**src/rtl/imm_extend_pipe_if.sv**
```systemverilog
// Decode-side stream bundle for the immediate extender: input word (imm/mode/tag)
// and output result (data/tag), each with its own valid/ready pair.
interface imm_extend_pipe_if #(
  parameter int IN_W  = 16,
  parameter int OUT_W = 32,
  parameter int TAG_W = 5
);
  logic             in_valid;
  logic             in_ready;
  logic [IN_W-1:0]  in_imm;
  logic [1:0]       in_mode;
  logic [TAG_W-1:0] in_tag;
  logic             out_valid;
  logic             out_ready;
  logic [OUT_W-1:0] out_data;
  logic [TAG_W-1:0] out_tag;

  // Producer/consumer side (decode + ID/EX register)
  modport master (
    output in_valid, in_imm, in_mode, in_tag, out_ready,
    input  in_ready, out_valid, out_data, out_tag
  );

  // Extension unit side
  modport slave (
    input  in_valid, in_imm, in_mode, in_tag, out_ready,
    output in_ready, out_valid, out_data, out_tag
  );
endinterface

```
**src/rtl/imm_extend_pipe.sv**
```systemverilog
// Pipelined immediate extender: SIGN/ZERO/UPPER/BRANCH modes, registered output
// stage backed by a one-entry skid register, tag sideband and flush.
module imm_extend_pipe #(
  parameter int IN_W  = 16,
  parameter int OUT_W = 32,
  parameter int TAG_W = 5
) (
  input  logic              clk,
  input  logic              reset,
  input  logic              flush,
  imm_extend_pipe_if.slave  bus
);

  localparam logic [1:0] MODE_SIGN   = 2'b00;
  localparam logic [1:0] MODE_ZERO   = 2'b01;
  localparam logic [1:0] MODE_UPPER  = 2'b10;
  localparam logic [1:0] MODE_BRANCH = 2'b11;

  if (OUT_W < IN_W + 2) begin : g_width_check
    $error("imm_extend_pipe: OUT_W must be at least IN_W+2");
  end

  function automatic logic [OUT_W-1:0] f_extend(input logic [IN_W-1:0] imm,
                                                 input logic [1:0]      mode);
    logic [OUT_W-1:0] sext;
    sext = {{(OUT_W-IN_W){imm[IN_W-1]}}, imm};
    case (mode)
      MODE_SIGN:   f_extend = sext;
      MODE_ZERO:   f_extend = {{(OUT_W-IN_W){1'b0}}, imm};
      MODE_UPPER:  f_extend = {imm, {(OUT_W-IN_W){1'b0}}};
      MODE_BRANCH: f_extend = {sext[OUT_W-3:0], 2'b00};
      default:     f_extend = {OUT_W{1'b0}};
    endcase
  endfunction

  logic             r_out_valid;
  logic [OUT_W-1:0] r_out_data;
  logic [TAG_W-1:0] r_out_tag;
  logic             r_skid_valid;
  logic [OUT_W-1:0] r_skid_data;
  logic [TAG_W-1:0] r_skid_tag;

  logic [OUT_W-1:0] w_ext;
  logic             w_accept;
  logic             w_drain;

  // Extension result and per-cycle transfer conditions
  always_comb begin
    w_ext    = f_extend(bus.in_imm, bus.in_mode);
    w_accept = bus.in_valid && !r_skid_valid;
    w_drain  = !r_out_valid || bus.out_ready;
  end

  // Output stage and skid: the skid word always leaves before any new input,
  // and in_ready is derived from the skid flag so out_ready never reaches it.
  always_ff @(posedge clk) begin
    if (reset) begin
      r_out_valid  <= 1'b0;
      r_out_data   <= {OUT_W{1'b0}};
      r_out_tag    <= {TAG_W{1'b0}};
      r_skid_valid <= 1'b0;
      r_skid_data  <= {OUT_W{1'b0}};
      r_skid_tag   <= {TAG_W{1'b0}};
    end else if (flush) begin
      r_out_valid  <= 1'b0;
      r_skid_valid <= 1'b0;
    end else if (w_drain) begin
      if (r_skid_valid) begin
        r_out_valid  <= 1'b1;
        r_out_data   <= r_skid_data;
        r_out_tag    <= r_skid_tag;
        r_skid_valid <= 1'b0;
      end else if (w_accept) begin
        r_out_valid <= 1'b1;
        r_out_data  <= w_ext;
        r_out_tag   <= bus.in_tag;
      end else begin
        r_out_valid <= 1'b0;
      end
    end else if (w_accept) begin
      r_skid_valid <= 1'b1;
      r_skid_data  <= w_ext;
      r_skid_tag   <= bus.in_tag;
    end else begin
      r_skid_valid <= r_skid_valid;
    end
  end

  assign bus.in_ready  = !r_skid_valid;
  assign bus.out_valid = r_out_valid;
  assign bus.out_data  = r_out_data;
  assign bus.out_tag   = r_out_tag;

endmodule

```
**src/flat_wrapper.sv**
```systemverilog
// flat-port wrapper written by rule: the top's interface ports become plain ports
module imm_extend_pipe_flat 
#(
  parameter int IN_W  = 16,
  parameter int OUT_W = 32,
  parameter int TAG_W = 5
)
  (clk, reset, flush, bus_in_valid, bus_in_imm, bus_in_mode, bus_in_tag, bus_out_ready, bus_in_ready, bus_out_valid, bus_out_data, bus_out_tag);
  imm_extend_pipe_if #(.IN_W(IN_W), .OUT_W(OUT_W), .TAG_W(TAG_W)) bus_i ();
  input  logic clk;
  input  logic reset;
  input  logic flush;
  input wire logic [$bits(bus_i.in_valid)-1:0] bus_in_valid;
  input wire logic [$bits(bus_i.in_imm)-1:0] bus_in_imm;
  input wire logic [$bits(bus_i.in_mode)-1:0] bus_in_mode;
  input wire logic [$bits(bus_i.in_tag)-1:0] bus_in_tag;
  input wire logic [$bits(bus_i.out_ready)-1:0] bus_out_ready;
  output wire logic [$bits(bus_i.in_ready)-1:0] bus_in_ready;
  output wire logic [$bits(bus_i.out_valid)-1:0] bus_out_valid;
  output wire logic [$bits(bus_i.out_data)-1:0] bus_out_data;
  output wire logic [$bits(bus_i.out_tag)-1:0] bus_out_tag;
  assign bus_i.in_valid = bus_in_valid;
  assign bus_i.in_imm = bus_in_imm;
  assign bus_i.in_mode = bus_in_mode;
  assign bus_i.in_tag = bus_in_tag;
  assign bus_i.out_ready = bus_out_ready;
  assign bus_in_ready = bus_i.in_ready;
  assign bus_out_valid = bus_i.out_valid;
  assign bus_out_data = bus_i.out_data;
  assign bus_out_tag = bus_i.out_tag;
  imm_extend_pipe #(.IN_W(IN_W), .OUT_W(OUT_W), .TAG_W(TAG_W)) u_core (.clk(clk), .reset(reset), .flush(flush), .bus(bus_i));
endmodule
```
**config.mk**
```make
export PLATFORM = ihp-sg13g2
export DESIGN_NAME = imm_extend_pipe_flat
export DESIGN_NICKNAME = d
export VERILOG_FILES = /design/src/rtl/imm_extend_pipe_if.sv /design/src/rtl/imm_extend_pipe.sv /design/src/flat_wrapper.sv
export SDC_FILE = /design/constraint.sdc
export NUM_CORES = 1
export LEC_CHECK = 0
export ABC_CLOCK_PERIOD_IN_PS = 1300
export BUFFER_PORTS_ARGS = -buffer_cell sg13g2_buf_4
export CAP_MARGIN = 20
export CORE_MARGIN = 35
export CORE_UTILIZATION = 57
export CTS_BUF_LIST = sg13g2_buf_4 sg13g2_buf_8 sg13g2_buf_16
export DETAILED_ROUTE_END_ITERATION = 6
export GPL_TIMING_DRIVEN = 0
export MAX_ROUTING_LAYER = Metal4
export PLACE_DENSITY = 0.88
export SLEW_MARGIN = 20
export SYNTH_ARGS = -nofsm -noshare
export SYNTH_HDL_FRONTEND = slang
export SYNTH_SLANG_ARGS = --single-unit
```
**constraint.sdc**
```tcl
create_clock -name clk -period 1.3 [get_ports clk]
set_input_delay 0.065 -clock clk [delete_from_list [all_inputs] [get_ports clk]]
set_output_delay 0.065 -clock clk [all_outputs]
set_load 0.01 [all_outputs]
```
-- After elaboration in Yosys (flattened, before gate mapping)
Cells that the tools add are included.
- flip-flop bits (word level): 76
- bitwise operators: 2
- mux-type cells: 7
- equal/unequal tests: 3
- reduce and logical (&&, ||, !) cells: 10
- operators by type and width (operator ; count):
    case mux 32 bit (4 select lines) ; 1
    two-way mux 32 bit ; 2
    two-way mux 5 bit ; 2
    AND reduction 3 bit ; 2
    == test 2 bit (second input constant) ; 2
    OR reduction 3 bit ; 1
    == test 2 x 1 -> 1 bit (second input constant) ; 1
    logical NOT 1 bit ; 2
    logical NOT 2 bit ; 1
    two-way mux 1 bit ; 2
    NOT 1 bit ; 2
    nonzero test 2 bit ; 1
    OR reduction 2 bit ; 1
    logical AND 1 bit ; 1
    logical OR 1 bit ; 1

-- Depth between registers and ports, before layout
Gate-level depths: netlist (run 1).
- depth in word-level cells: 4
- gate-level depth with buffers: 7
- mapped depth without buffers: 4

-- Least setup slack after synthesis (run 1)
No wires, ideal clock.
- path kind: register to register
- start point: reg u_core.r_out_valid (netlist: u_core.bus.out_valid)
- end point: reg u_core.r_skid_data[7]
- cell stages (with the launch flop): 7
- buffers on the path: 2
- setup slack: 0.358 ns
- required time: 1.169 ns
- clock period less this slack: 0.942 ns
- setup time: 0.131 ns
- data arrival time: 0.811 ns
- cells stage by stage: dfrbpq_1 -> nor2b_2 -> and3_1 -> buf_4 -> buf_4 -> nor2_1 -> nor3_1
- longest elaborated chain between the ends: 4
- RTL lines (item ; line ; source):
    start, declared ; imm_extend_pipe.sv:36 ; logic r_out_valid;
    start signal, assigned ; imm_extend_pipe.sv:58 ; r_out_valid <= 1'b0;
    start signal, assigned ; imm_extend_pipe.sv:65 ; r_out_valid <= 1'b0;
    start signal, assigned ; imm_extend_pipe.sv:69 ; r_out_valid <= 1'b1;
    logical NOT 1 bit ; imm_extend_pipe.sv:51 ; w_drain = !r_out_valid || bus.out_ready;
    logical OR 1 bit ; imm_extend_pipe.sv:51 ;
    NOT 1 bit (no line) ; n/a ;
    AND reduction 3 bit (no line) ; n/a ;
    end signal, assigned ; imm_extend_pipe.sv:62 ; r_skid_data <= {OUT_W{1'b0}};
    end signal, assigned ; imm_extend_pipe.sv:82 ; r_skid_data <= w_ext;
    end, declared ; imm_extend_pipe.sv:40 ; logic [OUT_W-1:0] r_skid_data;
Every way passes these cells.
A chain may end at the register's enable or synchronous reset.

-- Worst setup path after layout (run 1)
- start point: reg u_core.r_skid_valid
- end point: reg u_core.r_skid_data[13]
- longest elaborated chain between the ends: 3
- RTL lines (item ; line ; source):
    start, declared ; imm_extend_pipe.sv:39 ; logic r_skid_valid;
    start signal, assigned ; imm_extend_pipe.sv:85 ; r_skid_valid <= r_skid_valid;
    logical NOT 1 bit ; imm_extend_pipe.sv:50 ; w_accept = bus.in_valid && !r_skid_valid;
    logical AND 1 bit ; imm_extend_pipe.sv:50 ;
    AND reduction 3 bit (no line) ; n/a ;
Every way passes these cells.

==> results of run 1 <==
[state kept, by name, summed over array words and instances, names as in the netlist]
register and cells:
u_core.bus.out_data 32, u_core.bus.out_tag 5, u_core.r_skid_tag 5, u_core.bus.out_valid 1, u_core.r_skid_data 32, u_core.r_skid_valid 1
[worst max-delay path: stages, from the launching register on]
cell             delay, ns
sg13g2_dfrbpq_1       0.18
sg13g2_buf_8          0.08
sg13g2_buf_8          0.09
sg13g2_nor2_2         0.07
sg13g2_and3_1         0.15
sg13g2_buf_4          0.11
sg13g2_buf_8          0.09
sg13g2_buf_4          0.11
sg13g2_buf_8          0.09
sg13g2_nor2_1         0.05
sg13g2_nor3_1         0.13
[power groups by stage]
stage | clock [mW] | combinational (mW) | sequential (mW)
final | 2.69 | 0.532 | 3.27
after global routing | 2.81 | 0.568 | 3.27
after global placement | 0 | 0.401 | 3.30
after detailed placement | 0 | 0.431 | 3.30
after CTS | 2.69 | 0.492 | 3.27
after floorplan | 0 | 0.214 | 3.31
[logic make-up (layout without fill, tap and decap cells)]
logic type	after synthesis	in the layout
multiplexers	6	6
buffers and inverters	59	211
AND/OR/NAND/NOR	153	153
AO/OA/AOI/OAI	117	117
other	1	76
flip-flops	76	76
[per-stage QoR]
step / setup slack [ns] / instance area [sq um] / setup TNS, ns / utilization / std cells
2_1_floorplan: 0.358 / 7750 / 0 / - / 487
3_3_place_gp: 0.175 / 8680 / 0 / 0.705 / 551
3_5_place_dp: -0.395 / 8950 / -12.98 / 0.727 / 588
4_1_cts: 0.000185 / 10300 / 0 / 0.833 / 637
5_1_grt: -0.0267 / 10400 / -0.146 / 0.844 / 639
6_report: 0.00548 / 10400 / 0 / 0.844 / 639
[routing by layer]
metal   track usage  wire [um]  vias to the layer above
Metal1            -          -                     1922
Metal2        0.210      10400                     1976
Metal3        0.113       8320                      365
Metal4       0.0122       2860                        0
Metal5            -          0                        -
[cell usage in the layout (no fill, tap or decap), types with 22 or more instances in the layout]
cell type,n
sg13g2_buf_1,42
sg13g2_nor3_1,27
sg13g2_tiehi,76
sg13g2_nor2_1,43
sg13g2_inv_1,22
sg13g2_o21ai_1,25
sg13g2_dlygate4sd3_1,27
sg13g2_a221oi_1,51
sg13g2_buf_4,76
sg13g2_a21o_1,27
sg13g2_dfrbpq_1,76
[worst paths after layout]
kind | startpoint | end | slack, ns | depth (start not counted)
setup / recovery | u_core.r_skid_valid | u_core.r_skid_data[13] | 0.005 | 10
hold / removal | bus_in_valid | u_core.r_skid_data[19] | 0.08 | 5
setup reg to reg | u_core.r_skid_valid | u_core.r_skid_data[13] | 0.005 | 10
hold reg to reg | u_core.bus.out_data[2] | u_core.bus.out_data[2] | 0.30 | 2
[area by class of cell]
type / count / share of cell area
repair buffers: 132 / 0.177
multi-input cells: 276 / 0.280
flip-flops and latches: 76 / 0.358
clock inverters: 4 / 0.00209
inverters: 19 / 0.0101
clock buffers: 17 / 0.0712
tie cells: 76 / 0.0531
plain buffers: 39 / 0.0478
[repair_timing]
item | CTS | global route
gates resized for setup | 24 | 19
hold buffers | 27 | 0
setup buffers | 2 | 2
endpoints found under the setup margin | 73 | 63
endpoints found under the hold margin | 50 | 0
pin swaps | 3 | 4
==> metrics.txt, run 1 <==
# TYPE chip_impl_metric gauge
chip_impl_metric{name="top_level_ports",unit=""} 67
chip_impl_info{name="synth_comb_area_leader",value="compound AO/OA/AOI/OAI gates"} 1
chip_impl_metric{name="post_drt_via_cell_ratio",unit=""} 6.67
chip_impl_metric{name="fanout_violations",unit=""} 1
chip_impl_metric{name="drc",unit=""} 0
chip_impl_info{name="run_status",value="complete, but fails checks"} 1
chip_impl_metric{name="yosysWarningCount",unit=""} 1
chip_impl_metric{name="fp-row-count",unit=""} 29
chip_impl_metric{name="htree_levels",unit=""} 4
chip_impl_metric{name="critical_path_arrival",unit="ns"} 1.61
chip_impl_metric{name="gpl.final_weighted_congestion",unit=""} 0.630
chip_impl_metric{name="grt_overflow",unit=""} 0
chip_impl_metric{name="final_hold_viol_count",unit=""} 0
chip_impl_metric{name="area_used_by_multi_input_combinational_logic",unit="sq mm"} 0.00291
chip_impl_metric{name="die_area",unit="sq mm"} 0.0333
chip_impl_metric{name="antenna_cells",unit=""} 0
chip_impl_metric{name="switchingPower",unit="mW"} 1.11
chip_impl_metric{name="complex_gate_fraction_of_the_synthesized_area",unit=""} 0.199
chip_impl_metric{name="routed-via-count",unit=""} 4263
chip_impl_metric{name="timing.fmax",unit="MHz"} 772
chip_impl_metric{name="crit_path_max_fanout",unit=""} 8
chip_impl_metric{name="fin_hold_ws",unit="ns"} 0.0849
chip_impl_info{name="synth_top_cell_by_area",value="sg13g2_dfrbpq_1"} 1
chip_impl_metric{name="dp_hpwl",unit="um"} 14200
chip_impl_metric{name="core_region_area",unit="sq mm"} 0.0123
chip_impl_metric{name="power_switching_share",unit=""} 0.171
chip_impl_metric{name="clock_latency",unit="ns"} 0.46
chip_impl_metric{name="tightest_slew",unit="ns"} 0.335
chip_impl_metric{name="post_route_cells_drive_above_1_share",unit=""} 0.208
chip_impl_info{name="synth.most_common_cell",value="sg13g2_dfrbpq_1"} 1
chip_impl_metric{name="report.final.setup_viol",unit=""} 0
chip_impl_metric{name="route.antenna.remaining_nets",unit=""} 0
chip_impl_metric{name="syn2layout_area_growth",unit="%"} 44.2
chip_impl_metric{name="die_width",unit="um"} 182
chip_impl_metric{name="pwr-share-clk",unit=""} 0.415
chip_impl_info{name="failing_checks",value="fanout limit"} 1
chip_impl_metric{name="detailedRoute.firstIterationViolations",unit=""} 361
chip_impl_metric{name="required",unit="ns"} 1.62
chip_impl_metric{name="power_per_cell_area",unit="mW/mm^2"} 625
chip_impl_metric{name="die_h",unit="um"} 182
chip_impl_info{name="critical_path_class",value="reg -> reg"} 1
chip_impl_metric{name="cell_internal_pwr",unit="mW"} 5.39
chip_impl_metric{name="number_of_fillers_in_the_final_layout",unit=""} 373
chip_impl_info{name="startpoint_type",value="flop"} 1
chip_impl_metric{name="floorplan.tapcells",unit=""} 0
chip_impl_metric{name="grt_antenna_before_repair",unit=""} 0
chip_impl_metric{name="numCtsBuffers",unit=""} 17
chip_impl_metric{name="clock_sink_count",unit=""} 76
chip_impl_metric{name="sequential_cell_area",unit="sq mm"} 0.00372
chip_impl_info{name="cts_tree",value="built"} 1
chip_impl_metric{name="xor_xnor_fraction_of_synth_area",unit=""} 0
chip_impl_metric{name="vdd_drop_max",unit="mV"} 6.10
chip_impl_metric{name="grt_util_all_layers",unit=""} 0.112
chip_impl_metric{name="fin_total_pwr",unit="mW"} 6.50
chip_impl_metric{name="detail_route.wl_per_cell",unit="um"} 33.7
chip_impl_metric{name="number_of_global_route_vias_before_repair",unit=""} 4074
chip_impl_info{name="yosys-top-cells-area",value="sg13g2_dfrbpq_1, sg13g2_a221oi_1, sg13g2_a21o_1"} 1
chip_impl_metric{name="netlist_instances",unit=""} 412
chip_impl_metric{name="cts.path.max_buffers",unit=""} 2
chip_impl_metric{name="max-cap-violations",unit=""} 0
chip_impl_metric{name="synth.mux.area_fraction",unit=""} 0.0151
chip_impl_metric{name="synth.distinct_cells",unit=""} 27
chip_impl_metric{name="max_slew_violation_count",unit=""} 0
chip_impl_info{name="synthFlopType",value="sg13g2_dfrbpq_1"} 1
chip_impl_info{name="worst_hold_path_type",value="in -> reg"} 1
chip_impl_metric{name="synth_sequential_area_ratio",unit=""} 0.516
chip_impl_info{name="cts.root.buffer_cell",value="sg13g2_buf_4"} 1
chip_impl_metric{name="slew_headroom",unit=""} 0.867
chip_impl_metric{name="final_critical_path_share_of_the_clock_period",unit=""} 0.996
chip_impl_metric{name="share_seq_of_total_power",unit=""} 0.503
chip_impl_metric{name="timing.final.crit_period",unit="ns"} 1.29
chip_impl_metric{name="power.share.combinational",unit=""} 0.082
chip_impl_metric{name="grt_max_degree",unit=""} 17
chip_impl_metric{name="post_synthesis_share_of_cell_area_spent_on_and_or_nand_and_nor_gates",unit=""} 0.186
chip_impl_metric{name="initial_core_util",unit=""} 0.586
chip_impl_metric{name="firstDrtPassIters",unit=""} 4
chip_impl_metric{name="ys_ff_latch",unit=""} 76
chip_impl_metric{name="post-synth-top-area-fraction",unit=""} 0.516
chip_impl_metric{name="final.setup_skew",unit="ns"} 0.00372
chip_impl_metric{name="routed_wirelength",unit="um"} 21500
chip_impl_metric{name="number_of_nets_at_the_end_of_the_flow",unit=""} 665
chip_impl_metric{name="synth.cell_area",unit="sq mm"} 0.00721
chip_impl_info{name="synth.cells.most_frequent",value="sg13g2_dfrbpq_1, sg13g2_a221oi_1, sg13g2_nor2_1"} 1
chip_impl_metric{name="average_cell_area_after_synthesis",unit="sq um"} 17.5
chip_impl_metric{name="grt_first_pass_wirelength",unit="um"} 30400
chip_impl_metric{name="cellLeakagePower",unit="nW"} 229
chip_impl_metric{name="clkTransAtPathRegs",unit="ns"} 0.04
chip_impl_metric{name="portBuffers",unit=""} 64
chip_impl_info{name="endpoint_kind",value="flop"} 1
Note: power is estimated with default switching activity, not from simulation.
==> inputs of run 2 (changes only) <==
- ABC_CLOCK_PERIOD_IN_PS: 1300 -> 1080
- CORE_UTILIZATION: 57 -> 37
- PLACE_DENSITY: 0.88 -> 0.65
- clock period: 1.3 -> 1.08 ns (I/O delays scaled with it)
==> run 2 against run 1 <==
  * The flow finishes with violations (hold timing, fanout limit, setup timing)
  * Combinational power up 19%
  * Clock-buffer cell count unchanged
  * Critical path depth down 1
  * Routed wire length decreased by 12%
  * Utilization shrank 28 points
  * Power is 19% higher
  * Final area is 3.6% higher
  * Global-route usage shrank 3.1 points
  * Register-to-register slack worse by 0.05 ns
  * Clock skew increased by 0.015 ns
  * Via count shrank 10%
==> metrics.txt, run 2 (same netlist as run 1, synthesis figures left out) <==
# TYPE chip_impl_metric gauge
chip_impl_info{name="mostFrequentLayoutCell",value="sg13g2_tiehi"} 1
chip_impl_metric{name="slew_headroom",unit=""} 0.909
chip_impl_metric{name="fin_ws",unit="ns"} -0.0446
chip_impl_metric{name="routed-wl-metal4",unit="um"} 860
chip_impl_metric{name="final.setup_skew",unit="ns"} 0.0189
chip_impl_metric{name="timing.final.crit_period",unit="ns"} 1.12
chip_impl_metric{name="number_of_nets_at_the_end_of_the_flow",unit=""} 674
chip_impl_metric{name="routed-via-count",unit=""} 3829
chip_impl_info{name="most_frequent_cells_in_the_layout",value="sg13g2_tiehi, sg13g2_dfrbpq_1, sg13g2_buf_4"} 1
chip_impl_metric{name="dpl_worst_slack",unit="ns"} -0.675
chip_impl_metric{name="cp_slowest_stage_delay",unit="ns"} 0.22
chip_impl_metric{name="clock_sink_count",unit=""} 76
chip_impl_metric{name="die_h",unit="um"} 210
chip_impl_metric{name="pwr-share-clk",unit=""} 0.409
chip_impl_metric{name="fanout_violations",unit=""} 1
chip_impl_info{name="cp_top_family",value="buffers and inverters"} 1
chip_impl_metric{name="power.share.combinational",unit=""} 0.082
chip_impl_metric{name="wl_metal2",unit="um"} 9950
chip_impl_metric{name="fin_hold_ws",unit="ns"} -0.00161
chip_impl_metric{name="post_drt_via_cell_ratio",unit=""} 5.91
chip_impl_info{name="critical-path-top-cell-by-count",value="sg13g2_buf_16"} 1
chip_impl_info{name="worst_hold_path_type",value="in -> reg"} 1
chip_impl_metric{name="power_per_cell_area",unit="mW/mm^2"} 719
chip_impl_info{name="setup_repair_after_global_routing_missed_its_margin",value="true"} 1
chip_impl_metric{name="route.antenna.remaining_nets",unit=""} 0
chip_impl_info{name="cell_breakdown_of_the_critical_path",value="buf_16 > nor2_2 > or3_1 > buf_8 > buf_16 > buf_16 > buf_16 > a221oi_1 > a21o_1"} 1
chip_impl_info{name="cts_tree",value="built"} 1
chip_impl_metric{name="worst-path-buf-inv",unit=""} 5
chip_impl_metric{name="die_area",unit="sq mm"} 0.0439
chip_impl_metric{name="final_critical_path_share_of_the_clock_period",unit=""} 1.04
chip_impl_info{name="route.top_layer_used",value="Metal4"} 1
chip_impl_metric{name="post_route_cells_drive_above_1_share",unit=""} 0.241
chip_impl_metric{name="fp-row-count",unit=""} 36
chip_impl_metric{name="numCtsBuffers",unit=""} 17
chip_impl_metric{name="dp_hpwl",unit="um"} 14900
chip_impl_metric{name="grt_max_degree",unit=""} 17
chip_impl_metric{name="report.final.setup_viol",unit=""} 7
chip_impl_metric{name="routed_wirelength",unit="um"} 19000
chip_impl_metric{name="core_region_area",unit="sq mm"} 0.0189
chip_impl_metric{name="area_used_by_multi_input_combinational_logic",unit="sq mm"} 0.00300
chip_impl_metric{name="required",unit="ns"} 1.27
chip_impl_metric{name="firstDrtPassIters",unit=""} 4
chip_impl_info{name="endpoint_kind",value="flop"} 1
chip_impl_metric{name="initial_core_util",unit=""} 0.381
chip_impl_metric{name="drc",unit=""} 0
chip_impl_metric{name="sequential_cell_area",unit="sq mm"} 0.00373
chip_impl_metric{name="clkTransAtPathRegs",unit="ns"} 0.03
chip_impl_metric{name="critical_path_arrival",unit="ns"} 1.31
chip_impl_metric{name="final_hold_viol_count",unit=""} 1
chip_impl_metric{name="floorplan.tapcells",unit=""} 0
chip_impl_metric{name="antenna_cells",unit=""} 0
chip_impl_info{name="run_status",value="complete, but fails checks"} 1
chip_impl_metric{name="portBuffers",unit=""} 64
chip_impl_metric{name="top_level_ports",unit=""} 67
chip_impl_metric{name="grt_antenna_before_repair",unit=""} 0
chip_impl_metric{name="number_of_fillers_in_the_final_layout",unit=""} 1001
chip_impl_metric{name="detailedRoute.firstIterationViolations",unit=""} 237
chip_impl_metric{name="cell_internal_pwr",unit="mW"} 6.46
chip_impl_metric{name="clock_latency",unit="ns"} 0.31
chip_impl_metric{name="vdd_drop_max",unit="mV"} 14.0
chip_impl_info{name="failing_checks",value="hold timing, fanout limit, setup timing"} 1
chip_impl_metric{name="share_seq_of_total_power",unit=""} 0.509
chip_impl_metric{name="max-cap-violations",unit=""} 0
chip_impl_metric{name="power_switching_share",unit=""} 0.165
chip_impl_metric{name="grt_overflow",unit=""} 0
chip_impl_metric{name="syn2layout_area_growth",unit="%"} 49.4
chip_impl_info{name="startpoint_type",value="flop"} 1
chip_impl_metric{name="metal3_length",unit="um"} 8220
chip_impl_info{name="cpMaxStageDelayCell",value="sg13g2_dfrbpq_2"} 1
chip_impl_metric{name="number_of_global_route_vias_before_repair",unit=""} 3948
chip_impl_metric{name="tightest_slew",unit="ns"} 0.229
chip_impl_metric{name="cts.path.max_buffers",unit=""} 2
chip_impl_metric{name="crit_path_max_fanout",unit=""} 8
chip_impl_metric{name="cellLeakagePower",unit="nW"} 601
chip_impl_metric{name="grt_first_pass_wirelength",unit="um"} 28900
chip_impl_metric{name="max_slew_violation_count",unit=""} 0
chip_impl_metric{name="setup_total_negative_slack",unit="ns"} -0.128
chip_impl_metric{name="switchingPower",unit="mW"} 1.28
chip_impl_metric{name="timing.fmax",unit="MHz"} 889
chip_impl_metric{name="gpl.final_weighted_congestion",unit=""} 0.624
chip_impl_info{name="cts.root.buffer_cell",value="sg13g2_buf_8"} 1
chip_impl_metric{name="grt_util_all_layers",unit=""} 0.0812
chip_impl_metric{name="final_core_util",unit=""} 0.569
chip_impl_metric{name="detail_route.wl_per_cell",unit="um"} 29.4
chip_impl_info{name="critical_path_class",value="reg -> reg"} 1
chip_impl_metric{name="die_width",unit="um"} 210
chip_impl_metric{name="htree_levels",unit=""} 4
run 2: cell count changes in the layout (fill, tap and decap cells not counted), moves of 6 or more:
cell	delta
sg13g2_buf_1	+9
sg13g2_dlygate4sd3_1	-7
sg13g2_buf_8	+6
sg13g2_nor3_2	+9
sg13g2_buf_4	-6
sg13g2_buf_16	+6
sg13g2_nor3_1	-9
run 2: power groups by stage:
stage / Clock [mW] / Combinational (mW) / Sequential [mW]
after floorplan: 0 / 0.257 / 3.98
after global placement: 0 / 0.495 / 3.97
after detailed placement: 0 / 0.525 / 3.98
after CTS: 3.22 / 0.603 / 3.94
after global routing: 3.35 / 0.692 / 3.95
final: 3.17 / 0.634 / 3.94
run 2: repair_timing:
action	in CTS	in global routing
resized for setup	81	16
hold buffers	12	9
hold endpoints to repair	12	9
pin swaps	22	6
setup endpoints to repair	75	59
setup buffers	18	7
run 2: worst register-to-register path: cells and delay by family (launching register included):
family / cells / stage delay [ns]
AOI/OAI and AO/OA: 2 / 0.22
buffers and inverters: 5 / 0.40
and+or+nand+nor: 2 / 0.19
DFF: 1 / 0.22
run 2: through the flow:
stage	total power, mW	area, sq um	cells
2_1_floorplan	4.24	7750	487
3_3_place_gp	4.47	8680	551
3_5_place_dp	4.50	8950	588
4_1_cts	7.76	10600	637
5_1_grt	7.98	10800	648
6_report	7.74	10800	648
run 2: routing by layer:
| metal | GRT usage | vias to the layer above |
|---|---|---|
| Metal5 | - | - |
| Metal4 | 0.00165 | 0 |
| Metal1 | - | 1937 |
| Metal2 | 0.147 | 1755 |
| Metal3 | 0.0918 | 137 |
run 2: final cells by class:
class | instances | area share
Timing Repair Buffer | 144 | 0.194
Buffer | 36 | 0.0490
Multi-Input combinational cell | 276 | 0.279
Tie cell | 76 | 0.0512
Clock inverter | 4 | 0.00202
Inverter | 19 | 0.00960
Sequential cell | 76 | 0.346
Clock buffer | 17 | 0.0696
run 2: final timing paths:
check,start,end,slack [ns],cells after the start
worst max register to register,u_core.r_skid_valid,u_core.bus.out_data[21],-0.04,9
worst min register to register,u_core.r_skid_tag[3],u_core.r_skid_tag[3],0.30,2
worst min-delay path,flush,u_core.r_skid_valid,-0.002,3
worst max-delay path,u_core.r_skid_valid,u_core.bus.out_data[21],-0.04,9
==> inputs of run 3 (changes only) <==
- CORE_ASPECT_RATIO: unset -> 2
- HOLD_SLACK_MARGIN: unset -> 0.08
==> run 3 against run 2 <==
  * The run ends with fanout limit, setup timing unresolved
  * Utilization up 1.9 points
  * Via count up 4.8%
  * Non-clock buffer count up 12
  * Hold slack better by 0.11 ns
  * Clock power about the same
  * Critical endpoint is now u_core.bus.out_data[17]
  * Largest cell class unchanged
  * Critical path type unchanged
  * Sequential share of layout area down 1.2 points
==> metrics.txt, run 3 (same netlist as run 1, synthesis figures left out) <==
# TYPE chip_impl_metric gauge
chip_impl_metric{name="timing.final.crit_period",unit="ns"} 1.13
chip_impl_info{name="endpoint_kind",value="flop"} 1
chip_impl_metric{name="grt_first_pass_wirelength",unit="um"} 29200
chip_impl_metric{name="clkTransAtPathRegs",unit="ns"} 0.03
chip_impl_metric{name="power_per_cell_area",unit="mW/mm^2"} 696
chip_impl_metric{name="fin_total_pwr",unit="mW"} 7.76
chip_impl_metric{name="slew_headroom",unit=""} 0.902
chip_impl_info{name="busiest_layer",value="Metal2"} 1
chip_impl_info{name="worstReg2RegEnd",value="u_core.bus.out_data[17]"} 1
chip_impl_info{name="most_frequent_cells_in_the_layout",value="sg13g2_tiehi, sg13g2_buf_4, sg13g2_dfrbpq_1"} 1
chip_impl_metric{name="timing.fmax",unit="MHz"} 885
chip_impl_metric{name="r2r.worst_path.cells",unit=""} 8
chip_impl_metric{name="number_of_global_route_vias_before_repair",unit=""} 3908
chip_impl_info{name="worst_hold_path_type",value="in -> reg"} 1
chip_impl_metric{name="tightest_slew",unit="ns"} 0.245
chip_impl_metric{name="worstHoldPathCells",unit=""} 4
chip_impl_metric{name="die_area",unit="sq mm"} 0.0451
chip_impl_metric{name="grt_max_degree",unit=""} 17
chip_impl_info{name="timing.hold.worst.start",value="bus_in_valid"} 1
chip_impl_info{name="run_status",value="complete, but fails checks"} 1
chip_impl_metric{name="htree_levels",unit=""} 4
chip_impl_metric{name="portBuffers",unit=""} 64
chip_impl_metric{name="cellLeakagePower",unit="nW"} 587
chip_impl_info{name="startpoint",value="u_core.r_skid_valid"} 1
chip_impl_metric{name="dpl_worst_slack",unit="ns"} -0.763
chip_impl_metric{name="routed-via-count",unit=""} 4014
chip_impl_metric{name="route.antenna.remaining_nets",unit=""} 0
chip_impl_metric{name="clock_latency",unit="ns"} 0.31
chip_impl_metric{name="fanout_violations",unit=""} 1
chip_impl_metric{name="top_level_ports",unit=""} 67
chip_impl_metric{name="detail_route.wl_per_cell",unit="um"} 29.8
chip_impl_metric{name="routed_wirelength",unit="um"} 19700
chip_impl_metric{name="grt.metal2_usage",unit=""} 0.161
chip_impl_metric{name="die_h",unit="um"} 267
chip_impl_metric{name="antenna_cells",unit=""} 0
chip_impl_info{name="failing_checks",value="fanout limit, setup timing"} 1
chip_impl_metric{name="setup.reg_to_reg.worst_slack",unit="ns"} -0.05
chip_impl_metric{name="numCtsBuffers",unit=""} 17
chip_impl_metric{name="final_critical_path_share_of_the_clock_period",unit=""} 1.05
chip_impl_info{name="mostFrequentLayoutCell",value="sg13g2_tiehi"} 1
chip_impl_info{name="critical_path_class",value="reg -> reg"} 1
chip_impl_metric{name="crit_path_max_fanout",unit=""} 8
chip_impl_metric{name="critical_path_arrival",unit="ns"} 1.32
chip_impl_metric{name="post_drt_via_cell_ratio",unit=""} 6.08
chip_impl_metric{name="grt_overflow",unit=""} 0
chip_impl_metric{name="syn2layout_area_growth",unit="%"} 54.7
chip_impl_metric{name="required",unit="ns"} 1.27
chip_impl_metric{name="fin_ws",unit="ns"} -0.0495
chip_impl_metric{name="detailedRoute.firstIterationViolations",unit=""} 353
chip_impl_metric{name="vdd_drop_max",unit="mV"} 7.49
chip_impl_metric{name="max-cap-violations",unit=""} 0
chip_impl_metric{name="post_route_cells_drive_above_1_share",unit=""} 0.261
chip_impl_metric{name="firstDrtPassIters",unit=""} 5
chip_impl_metric{name="fp-row-count",unit=""} 51
chip_impl_metric{name="max_slew_violation_count",unit=""} 0
chip_impl_metric{name="number_of_nets_at_the_end_of_the_flow",unit=""} 686
chip_impl_info{name="worst_hold_path.endpoint",value="u_core.bus.out_valid"} 1
chip_impl_metric{name="die_width",unit="um"} 169
chip_impl_metric{name="report.final.setup_viol",unit=""} 8
chip_impl_info{name="reg2reg_start",value="u_core.r_skid_valid"} 1
chip_impl_info{name="cts_tree",value="built"} 1
chip_impl_metric{name="metal3_length",unit="um"} 7710
chip_impl_metric{name="number_of_fillers_in_the_final_layout",unit=""} 998
chip_impl_metric{name="grt_antenna_before_repair",unit=""} 0
chip_impl_metric{name="global_routing_usage_on_metal3",unit=""} 0.0807
chip_impl_metric{name="wl_metal2",unit="um"} 10500
chip_impl_metric{name="gr-usage-metal4",unit=""} 0.00415
chip_impl_metric{name="gpl.final_weighted_congestion",unit=""} 0.619
chip_impl_metric{name="drc",unit=""} 0
chip_impl_metric{name="final_hold_viol_count",unit=""} 0
chip_impl_metric{name="routed-wl-metal4",unit="um"} 1410
chip_impl_metric{name="initial_core_util",unit=""} 0.380
chip_impl_info{name="setup_repair_after_global_routing_missed_its_margin",value="true"} 1
chip_impl_info{name="cts.root.buffer_cell",value="sg13g2_buf_8"} 1
chip_impl_metric{name="floorplan.tapcells",unit=""} 0
chip_impl_metric{name="final.setup_skew",unit="ns"} 0.0152
chip_impl_info{name="startpoint_type",value="flop"} 1
chip_impl_metric{name="grt_util_all_layers",unit=""} 0.0817
chip_impl_metric{name="core_region_area",unit="sq mm"} 0.0190
chip_impl_metric{name="cts.path.max_buffers",unit=""} 2
chip_impl_metric{name="clock_sink_count",unit=""} 76
chip_impl_metric{name="dp_hpwl",unit="um"} 15600
==> run 3: cell types whose count changed in the layout (fill, tap and decap cells not counted), sizes merged <==
cell         previous run  this run
dlygate4sd3            20        27
buf                   177       182
==> run 3: layer usage <==
layer	up-vias	share of wire
Metal1	1968	-
Metal4	0	0.072
Metal3	180	0.39
Metal2	1866	0.54
Metal5	-	0
==> run 3: repair_timing <==
item	CTS	global route
hold buffers	27	0
endpoints found under the setup margin	74	63
gates resized for setup	56	62
setup buffers	15	14
pin swaps	11	31
endpoints found under the hold margin	33	0
==> run 3: report_power, final <==
part           switching [mW]  internal [mW]
clock                   0.931           2.23
sequential             0.0264           3.92
combinational           0.320          0.336
==> run 3: worst max path at each step <==
stage / to / slack, ns
6_report: u_core.bus.out_data[17] / -0.05
5_1_grt: u_core.bus.out_data[17] / -0.06
4_1_cts: u_core.bus.out_data[17] / -0.11
3_5_place_dp: u_core.bus.out_data[17] / -0.76
3_3_place_gp: u_core.bus.out_data[29] / -0.06
2_1_floorplan: u_core.r_skid_data[7] / 0.14
==> run 3: critical path, stage by stage (launching register included) <==
cell and delay [ns]:
sg13g2_dfrbpq_2 0.21, sg13g2_buf_16 0.08, sg13g2_nor2_2 0.04, sg13g2_or3_1 0.16, sg13g2_buf_8 0.10, sg13g2_buf_16 0.08, sg13g2_buf_16 0.07, sg13g2_a221oi_1 0.16
sg13g2_a21o_1 0.13
==> run 3: metrics by stage <==
stage,cell area [sq um],hold WS (ns),instances,TNS (ns),utilization
CTS,10600,0.0855,649,-2.33,0.557
detailed placement,8950,0.237,588,-34.86,0.472
finish,11200,0.113,660,-0.142,0.588
global route,11200,0.113,660,-0.997,0.588
global placement,8680,0.202,551,-0.630,0.458
floorplan,7750,0.160,487,0,-
==> run 3: final cells by class <==
class | count | area [sq um] | area share
clock inverter | 4 | 21.8 | 0.00195
inverter | 19 | 103 | 0.00927
buffer | 37 | 640 | 0.0574
sequential | 76 | 3730 | 0.334
clock buffer | 17 | 749 | 0.0672
multi-input combinational | 276 | 3030 | 0.272
tie | 76 | 552 | 0.0495
timing repair buffer | 155 | 2330 | 0.209
